`src/rtl/mobo_bus_arbiter_if.sv`:
```
// Bundle of the arbiter's requester ports and motherboard bus signals.
//
// Handshake (four-phase, per requester): a master raises cmd (01 read,
// 10 write) and holds it until it sees done=1 in its status word, then drops
// cmd to 00. The arbiter holds done (and read data) until the drop is seen,
// then clears the status. On the bus side the arbiter drives a nonzero
// mobo_ctrl until the bus answers with mobo_stat.done (bit1). It only issues
// while mobo_stat.busy (bit0) is low.
interface mobo_bus_arbiter_if #(
  parameter int WORD_WIDTH = 32,
  parameter int NUM_REQ    = 2
);
  logic [NUM_REQ*WORD_WIDTH-1:0] req_ctrl;
  logic [NUM_REQ*WORD_WIDTH-1:0] req_addr;
  logic [NUM_REQ*WORD_WIDTH-1:0] req_wdata;
  logic [NUM_REQ*WORD_WIDTH-1:0] req_stat;
  logic [WORD_WIDTH-1:0]         req_rdata;
  logic [WORD_WIDTH-1:0]         mobo_ctrl;
  logic [WORD_WIDTH-1:0]         mobo_stat;
  logic [WORD_WIDTH-1:0]         addr_out;
  logic [WORD_WIDTH-1:0]         mobodat_out;
  logic [WORD_WIDTH-1:0]         mobodat_in;

  // Arbiter side: serves the requesters, drives the bus.
  modport slave (
    input  req_ctrl, req_addr, req_wdata, mobo_stat, mobodat_in,
    output req_stat, req_rdata, mobo_ctrl, addr_out, mobodat_out
  );

  // Environment side: requesters and the bus target.
  modport master (
    output req_ctrl, req_addr, req_wdata, mobo_stat, mobodat_in,
    input  req_stat, req_rdata, mobo_ctrl, addr_out, mobodat_out
  );
endinterface

```
`src/rtl/mobo_bus_arbiter.sv`:
```
// Round-robin arbiter sharing one motherboard bus between NUM_REQ masters.
// One transfer at a time: grant, issue when the bus is idle, wait for done
// (or time out), then hold the response until the winner drops its cmd.
module mobo_bus_arbiter #(
  parameter int WORD_WIDTH  = 32,
  parameter int NUM_REQ     = 2,
  parameter int TIMEOUT_CYC = 255
) (
  input  logic                   clk,
  input  logic                   rst,
  mobo_bus_arbiter_if.slave      bus,
  output logic [1:0]             state_o
);

  localparam int GW = (NUM_REQ > 1) ? $clog2(NUM_REQ) : 1;
  localparam int CW = $clog2(TIMEOUT_CYC + 1);

  typedef enum logic [1:0] {
    IDLE  = 2'd0,
    ISSUE = 2'd1,
    WAIT  = 2'd2,
    RESP  = 2'd3
  } state_t;

  state_t                        state_q, state_d;
  logic [GW-1:0]                 gnt_q, gnt_d;
  logic [GW-1:0]                 rr_q, rr_d;
  logic [1:0]                    cmd_q, cmd_d;
  logic [WORD_WIDTH-1:0]         addr_q, addr_d;
  logic [WORD_WIDTH-1:0]         wdata_q, wdata_d;
  logic [CW-1:0]                 cnt_q, cnt_d;
  logic [WORD_WIDTH-1:0]         ctrl_q, ctrl_d;
  logic [WORD_WIDTH-1:0]         aout_q, aout_d;
  logic [WORD_WIDTH-1:0]         dout_q, dout_d;
  logic [NUM_REQ*WORD_WIDTH-1:0] stat_q, stat_d;
  logic [WORD_WIDTH-1:0]         rdata_q, rdata_d;

  logic                          found;
  logic [GW-1:0]                 win;
  int                            idx;

  assign bus.mobo_ctrl   = ctrl_q;
  assign bus.addr_out    = aout_q;
  assign bus.mobodat_out = dout_q;
  assign bus.req_stat    = stat_q;
  assign bus.req_rdata   = rdata_q;
  assign state_o         = state_q;

  // Round-robin scan starting just after the last winner; a cmd is a valid
  // request only when exactly one of its two bits is set (01 or 10).
  always_comb begin
    found = 1'b0;
    win   = '0;
    idx   = 0;
    for (int i = 1; i <= NUM_REQ; i++) begin
      idx = int'(rr_q) + i;
      if (idx >= NUM_REQ) idx = idx - NUM_REQ;
      if (!found && (bus.req_ctrl[idx*WORD_WIDTH] ^ bus.req_ctrl[idx*WORD_WIDTH+1])) begin
        found = 1'b1;
        win   = GW'(idx);
      end
    end
  end

  // Next-state and registered-output logic for the transfer sequencer.
  always_comb begin
    state_d = state_q;
    gnt_d   = gnt_q;
    rr_d    = rr_q;
    cmd_d   = cmd_q;
    addr_d  = addr_q;
    wdata_d = wdata_q;
    cnt_d   = cnt_q;
    ctrl_d  = ctrl_q;
    aout_d  = aout_q;
    dout_d  = dout_q;
    stat_d  = stat_q;
    rdata_d = rdata_q;
    case (state_q)
      IDLE: begin
        if (found) begin
          gnt_d   = win;
          rr_d    = win;
          cmd_d   = bus.req_ctrl[int'(win)*WORD_WIDTH +: 2];
          addr_d  = bus.req_addr[int'(win)*WORD_WIDTH +: WORD_WIDTH];
          wdata_d = bus.req_wdata[int'(win)*WORD_WIDTH +: WORD_WIDTH];
          stat_d  = '0;
          stat_d[int'(win)*WORD_WIDTH] = 1'b1;
          state_d = ISSUE;
        end
      end
      ISSUE: begin
        if (!bus.mobo_stat[0]) begin
          ctrl_d      = '0;
          ctrl_d[1:0] = cmd_q;
          aout_d      = addr_q;
          dout_d      = (cmd_q == 2'b10) ? wdata_q : '0;
          cnt_d       = '0;
          state_d     = WAIT;
        end
      end
      WAIT: begin
        if (bus.mobo_stat[1]) begin
          ctrl_d  = '0;
          aout_d  = '0;
          dout_d  = '0;
          rdata_d = (cmd_q == 2'b01) ? bus.mobodat_in : '0;
          stat_d  = '0;
          stat_d[int'(gnt_q)*WORD_WIDTH+1] = 1'b1;
          state_d = RESP;
        end else if (cnt_q == CW'(TIMEOUT_CYC - 1)) begin
          // Bus never answered: abort with done+error and no data.
          ctrl_d  = '0;
          aout_d  = '0;
          dout_d  = '0;
          rdata_d = '0;
          stat_d  = '0;
          stat_d[int'(gnt_q)*WORD_WIDTH+1] = 1'b1;
          stat_d[int'(gnt_q)*WORD_WIDTH+2] = 1'b1;
          state_d = RESP;
        end else begin
          cnt_d = cnt_q + CW'(1);
        end
      end
      RESP: begin
        // Winner has released its request (00, or 11 which counts as none).
        if (!(bus.req_ctrl[int'(gnt_q)*WORD_WIDTH] ^ bus.req_ctrl[int'(gnt_q)*WORD_WIDTH+1])) begin
          stat_d  = '0;
          rdata_d = '0;
          state_d = IDLE;
        end
      end
      default: state_d = IDLE;
    endcase
  end

  // State and output registers; reset abandons any transfer in flight.
  always_ff @(posedge clk or negedge rst) begin
    if (!rst) begin
      state_q <= IDLE;
      gnt_q   <= '0;
      rr_q    <= GW'(NUM_REQ - 1);
      cmd_q   <= '0;
      addr_q  <= '0;
      wdata_q <= '0;
      cnt_q   <= '0;
      ctrl_q  <= '0;
      aout_q  <= '0;
      dout_q  <= '0;
      stat_q  <= '0;
      rdata_q <= '0;
    end else begin
      state_q <= state_d;
      gnt_q   <= gnt_d;
      rr_q    <= rr_d;
      cmd_q   <= cmd_d;
      addr_q  <= addr_d;
      wdata_q <= wdata_d;
      cnt_q   <= cnt_d;
      ctrl_q  <= ctrl_d;
      aout_q  <= aout_d;
      dout_q  <= dout_d;
      stat_q  <= stat_d;
      rdata_q <= rdata_d;
    end
  end

endmodule

```
`src/flat_wrapper.sv`:
```
// flat-port wrapper written by rule: the top's interface ports become plain ports
module mobo_bus_arbiter_flat 
#(
  parameter int WORD_WIDTH  = 32,
  parameter int NUM_REQ     = 2,
  parameter int TIMEOUT_CYC = 255
)
  (clk, rst, state_o, bus_req_ctrl, bus_req_addr, bus_req_wdata, bus_mobo_stat, bus_mobodat_in, bus_req_stat, bus_req_rdata, bus_mobo_ctrl, bus_addr_out, bus_mobodat_out);
  mobo_bus_arbiter_if #(.WORD_WIDTH(WORD_WIDTH), .NUM_REQ(NUM_REQ)) bus_i ();
  input  logic clk;
  input  logic rst;
  output logic [1:0] state_o;
  input wire logic [$bits(bus_i.req_ctrl)-1:0] bus_req_ctrl;
  input wire logic [$bits(bus_i.req_addr)-1:0] bus_req_addr;
  input wire logic [$bits(bus_i.req_wdata)-1:0] bus_req_wdata;
  input wire logic [$bits(bus_i.mobo_stat)-1:0] bus_mobo_stat;
  input wire logic [$bits(bus_i.mobodat_in)-1:0] bus_mobodat_in;
  output wire logic [$bits(bus_i.req_stat)-1:0] bus_req_stat;
  output wire logic [$bits(bus_i.req_rdata)-1:0] bus_req_rdata;
  output wire logic [$bits(bus_i.mobo_ctrl)-1:0] bus_mobo_ctrl;
  output wire logic [$bits(bus_i.addr_out)-1:0] bus_addr_out;
  output wire logic [$bits(bus_i.mobodat_out)-1:0] bus_mobodat_out;
  assign bus_i.req_ctrl = bus_req_ctrl;
  assign bus_i.req_addr = bus_req_addr;
  assign bus_i.req_wdata = bus_req_wdata;
  assign bus_i.mobo_stat = bus_mobo_stat;
  assign bus_i.mobodat_in = bus_mobodat_in;
  assign bus_req_stat = bus_i.req_stat;
  assign bus_req_rdata = bus_i.req_rdata;
  assign bus_mobo_ctrl = bus_i.mobo_ctrl;
  assign bus_addr_out = bus_i.addr_out;
  assign bus_mobodat_out = bus_i.mobodat_out;
  mobo_bus_arbiter #(.WORD_WIDTH(WORD_WIDTH), .NUM_REQ(NUM_REQ), .TIMEOUT_CYC(TIMEOUT_CYC)) u_core (.clk(clk), .rst(rst), .bus(bus_i), .state_o(state_o));
endmodule
```
`config.mk`:
```
export PLATFORM = ihp-sg13g2
export DESIGN_NAME = mobo_bus_arbiter_flat
export DESIGN_NICKNAME = d
export VERILOG_FILES = /design/src/rtl/mobo_bus_arbiter_if.sv /design/src/rtl/mobo_bus_arbiter.sv /design/src/flat_wrapper.sv
export SDC_FILE = /design/constraint.sdc
export NUM_CORES = 1
export LEC_CHECK = 0
export ABC_CLOCK_PERIOD_IN_PS = 1800
export BUFFER_PORTS_ARGS = -buffer_cell sg13g2_buf_2
export CAP_MARGIN = 0
export CORE_MARGIN = 22
export CORE_UTILIZATION = 50
export DETAILED_ROUTE_END_ITERATION = 10
export HOLD_SLACK_MARGIN = 0.08
export PLACE_DENSITY = 0.84
export SYNTH_ARGS = -nofsm -noshare
export SYNTH_HDL_FRONTEND = slang
export SYNTH_SLANG_ARGS = --single-unit
```
`constraint.sdc`:
```
create_clock -name clk -period 1.8 [get_ports clk]
set_input_delay 0.36 -clock clk [delete_from_list [all_inputs] [get_ports clk]]
set_output_delay 0.36 -clock clk [all_outputs]
set_load 0.02 [all_outputs]
```
== Yosys cells after proc, flatten, opt, wreduce, memory -nomap -nowiden ==
Index checks and enable logic that the tools add are counted.
Word-level totals
  bits in registers: 270
  output and inout bits: 194
  bits of input ports: 258
  word-level logic and storage cells: 125
Operators by class
  mux-type cells: 57
  magnitude comparators: 13
  bitwise gates (word level): 4
  add/sub/neg operators: 9
  reductions and logical operators: 15
  shift operators: 3
  equal/unequal tests: 12
Operators with widths (number)
  32-bit 2-to-1 mux: 9
  64-bit 2-to-1 mux: 4
  32-bit case mux with 2 select lines: 4
  32-bit by 8-bit less-than comparator with 1-bit output, second input constant: 6
  64-bit case mux with 3 select lines: 1
  64-bit by 7-bit indexed part select with 32-bit output: 2
  32-bit by 2-bit adder with 32-bit output, second input constant: 2
  32-bit by 1-bit greater-or-equal comparator with 1-bit output, second input constant: 2
  32-bit by 3-bit greater-or-equal comparator with 1-bit output, second input constant: 2
  64-bit bitwise OR: 1
  64-bit by 7-bit indexed part select with 2-bit output: 1
  27-bit 2-to-1 mux: 2
  27-bit by 3-bit subtractor with 27-bit output, second input constant: 2
  8-bit 2-to-1 mux: 3
  1-bit 2-to-1 mux: 21
  1-bit binary-select mux with 6-bit select: 3
  8-bit case mux with 2 select lines: 1
  6-bit by 7-bit less-than comparator with 1-bit output, second input constant: 2
  1-bit demux with 6-bit select: 2
  4-bit AND reduction: 3
  2-bit 2-to-1 mux: 5
  8-bit by 1-bit adder with 8-bit output, second input constant: 1
  8-bit equality test, second input constant: 1
  2-bit inequality test, second input constant: 4
  19 further kinds: 29

== Depth between registers and ports, before layout ==
Gate-level depths: netlist (run 1).
  word-level depth: 18
  gate-level depth with buffers: 8

== Worst setup path after synthesis (run 1) ==
OpenSTA, ideal clock, no wires.
  kind: input to register
  start: input bus_req_ctrl[1]
  end: register u_core.rdata_q[22], in the netlist u_core.bus.req_rdata[22]
  path buffers: 2
  stages: 6
  arrival time: 1.035 ns
  setup slack: 0.645 ns
  required time: 1.680 ns
  cells stage by stage: xor2_1 -> mux2_1 -> buf_2 -> buf_1 -> nand3_1 -> nand4_1
Between the ends
  cells in the longest elaborated chain, start to end: 6
RTL lines
  from (decl): RTL line flat_wrapper.sv:13  | input wire logic [$bits(bus_i.req_ctrl)-1:0] bus_req_ctrl;
  1-bit binary-select mux with 6-bit select: RTL line mobo_bus_arbiter.sv:127  | if (!(bus.req_ctrl[int'(gnt_q)*WORD_WIDTH] ^ bus.req_ctrl[int'(gnt_q)*WORD_WIDTH+1])) begin
  1-bit 2-to-1 mux (not written as such) (2 in a row): RTL line mobo_bus_arbiter.sv:127
  1-bit bitwise XOR: RTL line mobo_bus_arbiter.sv:127
  2-bit inequality test (no line)
  3-bit AND reduction (no line)
  to (signal assigned): RTL line mobo_bus_arbiter.sv:164  | rdata_q <= rdata_d;
  to (decl): RTL line mobo_bus_arbiter.sv:36  | logic [WORD_WIDTH-1:0] rdata_q, rdata_d;
Every way passes these cells. The select of a mux whose other input is x is not followed.
A chain may end at the register's enable or synchronous reset.

== Worst setup path in the final report (run 1) ==
  start: register u_core.cnt_q[4]
  end: register u_core.aout_q[2], in the netlist u_core.bus.addr_out[2]
Between the ends
  cells in the longest elaborated chain, start to end: 3
RTL lines
  from (decl): RTL line mobo_bus_arbiter.sv:31  | logic [CW-1:0] cnt_q, cnt_d;
  from (signal assigned): RTL line mobo_bus_arbiter.sv:159  | cnt_q <= cnt_d;
  8-bit equality test: RTL line mobo_bus_arbiter.sv:111  | end else if (cnt_q == CW'(TIMEOUT_CYC - 1)) begin
  3-bit by 2-bit inequality test with 1-bit output (no line)
  3-bit AND reduction (no line)
  to (signal assigned): RTL line mobo_bus_arbiter.sv:161  | aout_q <= aout_d;
  to (decl): RTL line mobo_bus_arbiter.sv:33  | logic [WORD_WIDTH-1:0] aout_q, aout_d;
Every way passes these cells.

==> key figures, run 1 <==
Timing
  – FMAX: between 600 and 700 MHz
  – Max-fanout violation count: 1
  – Tcrit/Tclk final: 85.8%
  – Least-Margin Pin Slew: 510 ps
  – Slew Limit Headroom: roughly 80%
  – Setup TNS: 0 ps
  – Slew Viols, Final: 0
  – Fin crit period: roughly 1500 ps
  – RSZ-0062 raised after global routing: no
  – Endpoints failing hold: 0
  – Finish-stage setup viols: 0
  – Final Skew: approximately 7.5 ps

Synth
  – Top post-synthesis cells by count: 270 x nand2_1, 182 x dfrbpq_1, 135 x buf_1
  – Synth top area share: 54.7%
  – Simple-Gate Fraction of Synth Area: a little over 20%
  – Most common cell in the netlist: nand2_1
  – Area contributors post-synth: dfrbpq_1 55%, nand2_1 12%, buf_1 6.0%
  – FF+latch count, synth: approximately 180
  – Yosys Warn Count: 1
  – Mux cell area share after synthesis: less than 1%
  – Mapped cell area: roughly 16000 um^2
  – Largest family of logic cells by synthesized area: simple AND/OR/NAND/NOR gates
  – Syn Area/Cell: about 15 um^2
  – Area leader, netlist: dfrbpq_1
  – Complex-gate fraction of the synthesized area: 13.2%
  – Post-synthesis xor/xnor area fraction: less than 1%
  – Post-synth cell types: 31
  – Mapped Cells: approximately 1100
  – Top_reg_cell synth: dfrbpq_1
  – Sequential area share after synthesis: approximately 55%

Global route
  – Initial antenna violation count: 0
  – Vias in the first global route: ~8700
  – Total Routing Usage GR: a little over a tenth
  – Largest net degree at the start of global routing: 17
  – First-pass GRT wire length: 62600 um
  – Gr ovfl total: 0

Route
  – Total Routed Length: about 42000 um
  – Metal2 WL: approximately 21000 um
  – Wirelength per Cell: 28.5 um
  – Detailed Routing Iterations Pass 1: 5
  – DRT iter0 DRCs: about 480
  – Metal4 wire length: 1720 um
  – Metal3 Wirelength: about 20000 um
  – DR vias: 8612
  – DR vias/cell: 5.84
  – DRC violations left: 0
  – DRT antenna net count: 0

Layout
  – Core Util, Final: between 60% and 70%
  – # diodes: 0
  – Nets: roughly 1700
  – Area growth, synth to finish: 28.1%
  – Share of post-route cells with drive strength above 1: around a quarter
  – Fillers: between 1500 and 2000
  – Non-filler cells, final: 1475

Die
  – N_taps: 0
  – I/O pins: ~450
  – FP Rows: 47
  – Die height: 225 um
  – Die Area: 50400 um^2
  – Die Wd: ~220 um
  – Core area: 32000 um^2
  – Starting density of the core: approximately 51%

Worst setup path
  – Largest delay share family, worst path: simple AND/OR/NAND/NOR gates
  – Critical path class: register to register
  – CP peak stage delay: roughly 300 ps
  – Worst EP arrival: 1790 ps
  – Crit. End Element: register
  – CP Max Fanout: 8
  – Critical path buffer and inverter count: 2
  – Worst reg-to-reg setup slack: roughly 250 ps
  – Worst-path cell with the longest stage delay: or4_1
  – CP startpoint kind: register
  – Critical path, cell by cell: nand4_1 -> or4_1 -> a21oi_2 -> buf_2 -> buf_1 -> o21ai_1
  – Critical Path RT: ~2000 ps

Clocking
  – CTS buffer count: between 40 and 50
  – Later-pin clock latency in the skew report: about 370 ps
  – H-Tree Level Count: 5
  – Post-CTS setup buffers: 0
  – Root Driver: buf_8
  – Worst-path clk slew: 30 ps
  – CTS tree: built
  – Post-CTS Hold Buffers: 0
  – CTS max path bufs: 3
  – CTS Sinks: approximately 180
  – CTS resizes: 0

Placed design
  – Dpl cells: 1416
  – I/O Buffers: around 270
  – GPL Wtd Cong: 0.623
  – DPL Wire Length: around 34000 um

Min path
  – Worst hold path class: input port to register

Power and ir drop
  – PD cells: 834 nW/um^2
  – Worst VDD drop: roughly 20000 uV
  – Power Total: roughly 17000 uW
  – Leakage: 0.845 uW

Status
  – Failing checks: fanout limit
  – Status: finished with violations

Job
  – Max cap viols: 0
metal layers:
metal	track usage [%]	share of wire, %	up-vias
Metal1	-	-	4338
Metal2	26.1	49	4000
Metal3	17.7	46	272
Metal4	0.557	4.1	2
Metal5	0.0273	0.059	-
worst reg2reg max path, stage by stage, from the launching register on:
cell and delay [ps]:
dfrbpq_1 220, nand4_1 200, or4_1 300, a21oi_2 240, buf_2 210, buf_1 170, o21ai_1 90
path summary, 6_finish.rpt:
kind | startpoint | endpoint | depth (start not counted)
worst max-delay path | u_core.cnt_q[4]$_DFFE_PN0P_ | u_core.bus.addr_out[2]$_DFFE_PN0P_ | 6
worst min-delay path | bus_req_wdata[7] | u_core.wdata_q[7]$_DFFE_PN0P_ | 3
worst max register to register | u_core.cnt_q[4]$_DFFE_PN0P_ | u_core.bus.addr_out[2]$_DFFE_PN0P_ | 6
worst min register to register | u_core.wdata_q[19]$_DFFE_PN0P_ | u_core.bus.mobodat_out[19]$_DFFE_PN0P_ | 2
max in group asynchronous | rst | u_core.addr_q[26]$_DFFE_PN0P_ | 4
min in group asynchronous | rst | u_core.wdata_q[22]$_DFFE_PN0P_ | 2
final cells by class:
| type | count | area, um^2 | area share [%] |
|---|---|---|---|
| Multi-Input combinational cell | 638 | 5590 | 26.8 |
| Timing Repair Buffer | 429 | 3740 | 17.9 |
| Clock buffer | 49 | 1500 | 7.21 |
| Inverter | 79 | 430 | 2.06 |
| Clock inverter | 10 | 54.4 | 0.261 |
| Tie cell | 88 | 639 | 3.06 |
| Sequential cell | 182 | 8920 | 42.7 |
registers in the layout, indices dropped and copies added (netlist names):
name and count:
u_core.bus.mobodat_out 32, u_core.bus.req_stat 6, u_core.bus.req_rdata 32, u_core.wdata_q 32
u_core.state_o 2, u_core.gnt_q 1, u_core.bus.addr_out 32, u_core.bus.mobo_ctrl 2
u_core.cmd_q 2, u_core.rr_q 1, u_core.cnt_q 8, u_core.addr_q 32
stage by stage:
stage                     setup slack [ps]  hold slack (ps)  area (um^2)
final                                  255              159        20900
after floorplan                        645              263        16900
after detailed placement               219              271        19300
after CTS                              225              129        20900
after global placement                 243              267        19300
after global routing                  97.9              118        20900
cells by family (layout without fill, tap and decap cells):
kind of cell | count (synthesis) | after routing
simple gates | 408 | 408
compound gates | 221 | 221
buf+inv | 247 | 567
xor+xnor | 7 | 7
mux | 2 | 2
flops | 182 | 182
other cells | 1 | 88
where the power goes:
part | internal [uW] | switching (uW) | total [uW]
sequential | 8030 | 725 | 8760
combinational | 1790 | 2950 | 4740
clock | 2650 | 1270 | 3920
total | 12500 | 4940 | 17400
layout by cell type, fill, tap and decap left out, types with 3 or more instances in the layout:
| cell | synthesis | final |
|---|---|---|
| nand2_1 | 270 | 270 |
| buf_16 | 0 | 16 |
| buf_1 | 135 | 127 |
| nand3_1 | 67 | 67 |
| inv_1 | 79 | 89 |
| or2_1 | 3 | 3 |
| dfrbpq_1 | 182 | 182 |
| nand2b_1 | 5 | 5 |
| tielo | 1 | 88 |
| and2_1 | 4 | 4 |
| nand4_1 | 34 | 34 |
| buf_8 | 5 | 37 |
| a21oi_1 | 68 | 68 |
| a22oi_1 | 67 | 67 |
| buf_4 | 1 | 4 |
| o21ai_1 | 82 | 82 |
| nor4_1 | 3 | 3 |
| nor2_1 | 10 | 10 |
| buf_2 | 27 | 294 |
| xnor2_1 | 4 | 4 |
| xor2_1 | 3 | 3 |
Note: power is estimated with default switching activity, not from simulation.
==> run 2, diff against run 1 <==
Settings changed: CORE_MARGIN 22 to unset.
==> run 2 against run 1 <==
The run still ends with fanout limit unresolved. Cell count shrank 0.27%. Total power decreased by 0.12%. Register-to-register slack lost 20 ps. Global-route usage is 0.32 points higher. Hold slack improved by 3.7 ps. Clock skew fell by 0.97 ps. Critical path type unchanged. Critical endpoint is now u_core.bus.mobodat_out[7]$_DFFE_PN0P_. Largest cell class unchanged. Largest power group unchanged.
==> key figures, run 2 (synthesis gave the netlist of run 1 again) <==
Status
  – Status: finished with violations
  – Failing checks: fanout limit

Job
  – Max cap viols: 0

Timing
  – Least-Margin Pin Slew: about 370 ps
  – Setup TNS: 0 ps
  – Setup ws final: 235 ps
  – Final Skew: ~6.5 ps
  – Tcrit/Tclk final: about 87%
  – RSZ-0062 raised after global routing: no
  – Endpoints failing hold: 0
  – FMAX: 639 MHz
  – Fin crit period: between 1500 and 2000 ps
  – Slew Limit Headroom: ~85%
  – Finish-stage setup viols: 0
  – Max-fanout violation count: 1
  – Hold Slack: 163 ps
  – Slew Viols, Final: 0

Route
  – DRT antenna net count: 0
  – DR vias: 8394
  – DR vias/cell: about 5.7
  – Wirelength per Cell: between 20 and 30 um
  – Detailed Routing Iterations Pass 1: 4
  – DRT iter0 DRCs: approximately 470
  – Total Routed Length: 40300 um
  – DRC violations left: 0

Die
  – Core area: between 30000 and 40000 um^2
  – FP Rows: 47
  – Die Wd: 216 um
  – Die Area: 46500 um^2
  – Die height: around 220 um
  – Starting density of the core: about half
  – I/O pins: ~450
  – N_taps: 0

Placed design
  – Pre-CTS setup slack: approximately 250 ps
  – GPL Wtd Cong: 0.605
  – I/O Buffers: 273
  – Dpl cells: between 1000 and 1500
  – DPL Wire Length: roughly 33000 um

Global route
  – Total Routing Usage GR: about 11%
  – Gr ovfl total: 0
  – Largest net degree at the start of global routing: 17
  – Initial antenna violation count: 0
  – Vias in the first global route: approximately 8600
  – First-pass GRT wire length: between 50000 and 60000 um

Worst setup path
  – CP startpoint kind: register
  – Worst Setup SP: u_core.cnt_q[4]$_DFFE_PN0P_
  – Critical path class: register to register
  – CP Max Fanout: 8
  – Critical Path RT: about 2000 ps
  – Worst EP arrival: 1800 ps
  – FF-to-FF Start: u_core.cnt_q[4]$_DFFE_PN0P_
  – Crit. End Element: register

Clocking
  – Post-CTS Hold Buffers: 0
  – Root Driver: buf_8
  – Later-pin clock latency in the skew report: between 300 and 400 ps
  – H-Tree Level Count: 5
  – CTS max path bufs: 3
  – CTS Sinks: around 180
  – CTS tree: built
  – Worst-path clk slew: about 30 ps
  – CTS buffer count: 49
  – CTS resizes: 0
  – Post-CTS setup buffers: 0

Layout
  – Area growth, synth to finish: 27.9%
  – Share of post-route cells with drive strength above 1: about a quarter
  – Nets: 1721
  – Multi-input gate area: about 5600 um^2
  – Most frequent cells in the layout: 289 x buf_2, 270 x nand2_1, 182 x dfrbpq_1
  – Seq. cell area: between 8000 and 9000 um^2
  – # diodes: 0
  – Commonest non-fill, non-tap cell in the layout: buf_2
  – Non-filler cells, final: 1471
  – Fillers: about 1500

Min path
  – Worst hold path class: input port to register
  – Hold_sp: bus_req_wdata[15]

Power and ir drop
  – Worst VDD drop: roughly 13000 uV
  – PD cells: around 830 nW/um^2
  – Leakage: ~0.85 uW
-- run 2: changes by cell type in the layout (fill, tap and decap cells not counted), sizes merged --
cell  delta
buf      -4
-- run 2: critical path: stages (launching register included) --
cell and delay, ps:
dfrbpq_1 220, nand4_1 190, or4_1 340, a21oi_2 150, buf_1 190, buf_1 220, o21ai_1 130
-- run 2: final cells by class --
| class | count | share of cell area (%) |
|---|---|---|
| Tie cell | 88 | 3.06 |
| Clock inverter | 10 | 0.261 |
| Inverter | 79 | 2.06 |
| Timing Repair Buffer | 425 | 17.8 |
| Multi-Input combinational cell | 638 | 26.8 |
| Clock buffer | 49 | 7.22 |
| Sequential cell | 182 | 42.8 |
-- run 2: metal layers --
metal	vias up	global-route usage, %	wire, um
Metal3	219	18.0	18100
Metal5	-	0	10
Metal4	2	0	1290
Metal1	4348	-	-
Metal2	3825	27.6	20900
-- run 2: where the power goes --
group,internal [uW],switching [uW]
clock network,2650,1290
logic,1780,2900
registers,8030,743
-- run 2: per-stage QoR --
step | util (%) | power, uW | instance area [um^2]
6_report | 65.2 | 17400 | 20800
5_1_grt | 65.2 | 18200 | 20800
4_1_cts | 65.2 | 17400 | 20800
3_5_place_dp | 60.3 | 13400 | 19300
3_3_place_gp | 60.3 | 13300 | 19300
2_1_floorplan | - | 11400 | 16900
-- run 2: worst paths after layout --
path                                                          end  slack (ps)  depth (start not counted)
max                         u_core.bus.mobodat_out[7]$_DFFE_PN0P_         230                          6
min                                u_core.wdata_q[15]$_DFFE_PN0P_         160                          3
max reg2reg                 u_core.bus.mobodat_out[7]$_DFFE_PN0P_         230                          6
min reg2reg                u_core.bus.mobodat_out[25]$_DFFE_PN0P_         280                          2
max in group asynchronous    u_core.bus.req_rdata[27]$_DFFE_PN0P_         960                          3
min in group asynchronous                 u_core.rr_q$_DFFE_PN1P_         350                          2
==> run 3, diff against run 2 <==
==> constraint.sdc (replaced) <==
create_clock -name clk -period 1.8 [get_ports clk]
set_input_delay 0.09 -clock clk [delete_from_list [all_inputs] [get_ports clk]]
set_output_delay 0.09 -clock clk [all_outputs]
set_load 0.02 [all_outputs]
==> run 3 against run 2 <==
The run ends with fanout limit, setup timing unresolved. Cell area rose by 13%. Count of clock-buffer cells in the layout did not move. Non-clock buffer count rose by 164. Register-to-register slack got worse by 170 ps. Die area did not move. Total power rose by 8.5%. Critical path depth rose by 4. Global-route usage rose by 2.5 points. Critical endpoint is now u_core.wdata_q[6]$_DFFE_PN0P_.
==> key figures, run 3 (synthesis gave the netlist of run 1 again) <==
Route
  – DRT antenna net count: 0
  – Metal3 Wirelength: about 20000 um
  – DRT iter0 DRCs: around 850
  – Metal2 WL: between 20000 and 25000 um
  – Detailed Routing Iterations Pass 1: 5
  – DRC violations left: 0
  – Wirelength per Cell: 30.1 um
  – Metal4 wire length: approximately 4600 um
  – Total Routed Length: between 40000 and 50000 um
  – DR vias/cell: roughly 6
  – DR vias: between 9000 and 10000

Clocking
  – CTS max path bufs: 3
  – CTS tree: built
  – Later-pin clock latency in the skew report: approximately 370 ps
  – CTS buffer count: 49
  – Post-CTS setup buffers: 0
  – H-Tree Level Count: 5
  – Worst-path clk slew: about 30 ps
  – CTS Sinks: ~180
  – Root Driver: buf_8

Min path
  – WHS Path Cells: 4
  – Hold endpoint: u_core.cmd_q[0]$_DFFE_PN0P_
  – Worst hold path class: input port to register
  – Hold_sp: bus_req_ctrl[1]

Die
  – N_taps: 0
  – FP Rows: 47
  – Starting density of the core: between 50% and 60%
  – Die Wd: roughly 220 um
  – Core area: around 32000 um^2
  – Die height: ~220 um
  – Die Area: 46500 um^2
  – I/O pins: between 400 and 500

Worst setup path
  – Critical Path RT: roughly 2100 ps
  – R2R depth: 9
  – Worst reg-to-reg setup slack: approximately 60 ps
  – RR Endpoint: u_core.wdata_q[6]$_DFFE_PN0P_
  – CP Max Fanout: 8
  – FF-to-FF Start: u_core.state_o[1]$_DFFE_PN0P_
  – CP startpoint kind: input port
  – Critical path class: input port to register
  – Crit. End Element: register
  – Worst EP arrival: 2050 ps

Timing
  – Max-fanout violation count: 1
  – FMAX: 553 MHz
  – Slew Limit Headroom: 83.2%
  – Slew Viols, Final: 0
  – RSZ-0062 raised after global routing: yes
  – Hold Slack: ~110 ps
  – Tcrit/Tclk final: 100%
  – Endpoints failing hold: 0
  – Least-Margin Pin Slew: about 420 ps
  – Finish-stage setup viols: 1
  – Setup ws final: -6.69 ps
  – Final Skew: approximately 7.3 ps
  – Fin crit period: about 1800 ps

Layout
  – # diodes: 0
  – Commonest non-fill, non-tap cell in the layout: buf_2
  – Area growth, synth to finish: 43.9%
  – Most frequent cells in the layout: 293 x buf_2, 270 x nand2_1, 182 x dfrbpq_1
  – Share of post-route cells with drive strength above 1: 21.2%
  – Nets: about 1900
  – Final instance area: approximately 23000 um^2
  – Core Util, Final: 73.4%

Global route
  – Total Routing Usage GR: between 10% and 20%
  – Gr ovfl total: 0
  – Largest net degree at the start of global routing: 17
  – First-pass GRT wire length: around 72000 um
  – Vias in the first global route: just under 10000
  – Initial antenna violation count: 0

Placed design
  – DPL Wire Length: about 32000 um
  – Area after DPL: 19200 um^2
  – GPL Wtd Cong: roughly 0.6
  – I/O Buffers: about 270

Job
  – Max cap viols: 0

Power and ir drop
  – Leakage: slightly below 0.8 uW
  – Worst VDD drop: 10200 uV
  – PD cells: 804 nW/um^2

Status
  – Failing checks: fanout limit, setup timing
  – Status: finished with violations
-- run 3: changes by cell type in the layout (fill, tap and decap cells not counted), sizes merged --
cell / previous run / this run
buf: 474 / 473
dlygate4sd3: 0 / 165
-- run 3: area by class of cell --
| type | instances | area, um^2 |
|---|---|---|
| sequential | 182 | 8920 |
| fill | 1225 | 8520 |
| timing repair buffer | 589 | 6330 |
| multi-input combinational | 638 | 5590 |
| clock buffer | 49 | 1500 |
| tie | 88 | 639 |
| inverter | 79 | 430 |
| clock inverter | 10 | 54.4 |
-- run 3: timing repair --
item	in CTS	in global routing
endpoints found under the hold margin	107	0
hold buffers	165	0
endpoints found under the setup margin	0	27
resized for setup	0	11
-- run 3: worst max-delay path, cell delays in order --
cell	delay (ps)
dlygate4sd3_1	370
buf_2	110
xor2_1	210
a21oi_1	130
buf_2	150
buf_2	150
buf_2	140
a21oi_1	150
a22oi_1	110
dlygate4sd3_1	430
-- run 3: routing by layer --
| layer | part of all wire, % | GRT usage [%] |
|---|---|---|
| Metal5 | 0.065 | 0 |
| Metal3 | 41 | 19.6 |
| Metal4 | 9.3 | 1.97 |
| Metal2 | 50 | 35.1 |
-- run 3: report_power, final --
part	internal, uW	total [uW]	switching (uW)
logic	2790	6050	3260
clock network	2650	3980	1330
registers	8030	8830	802
-- run 3: how the worst max path moves through the flow --
stage / start / end / slack, ps
floorplan: u_core.state_o[1]$_DFFE_PN0P_ / u_core.bus.req_rdata[10]$_DFFE_PN0P_ / 680
global placement: u_core.cnt_q[4]$_DFFE_PN0P_ / u_core.bus.req_rdata[26]$_DFFE_PN0P_ / 330
detailed placement: u_core.cnt_q[4]$_DFFE_PN0P_ / u_core.bus.req_rdata[28]$_DFFE_PN0P_ / 280
CTS: bus_req_ctrl[0] / u_core.wdata_q[5]$_DFFE_PN0P_ / 70
global route: bus_req_ctrl[0] / u_core.wdata_q[6]$_DFFE_PN0P_ / -60
finish: bus_req_ctrl[0] / u_core.wdata_q[6]$_DFFE_PN0P_ / -7
-- run 3: per-stage QoR --
step	setup WS, ps	std cells	TNS (ps)	power [uW]
2_1_floorplan	677	1155	0	11400
3_3_place_gp	332	1411	0	13200
3_5_place_dp	276	1411	0	13400
4_1_cts	74.5	1635	0	18500
5_1_grt	-59.5	1635	-61.1	19700
6_report	-6.69	1635	-6.69	18900
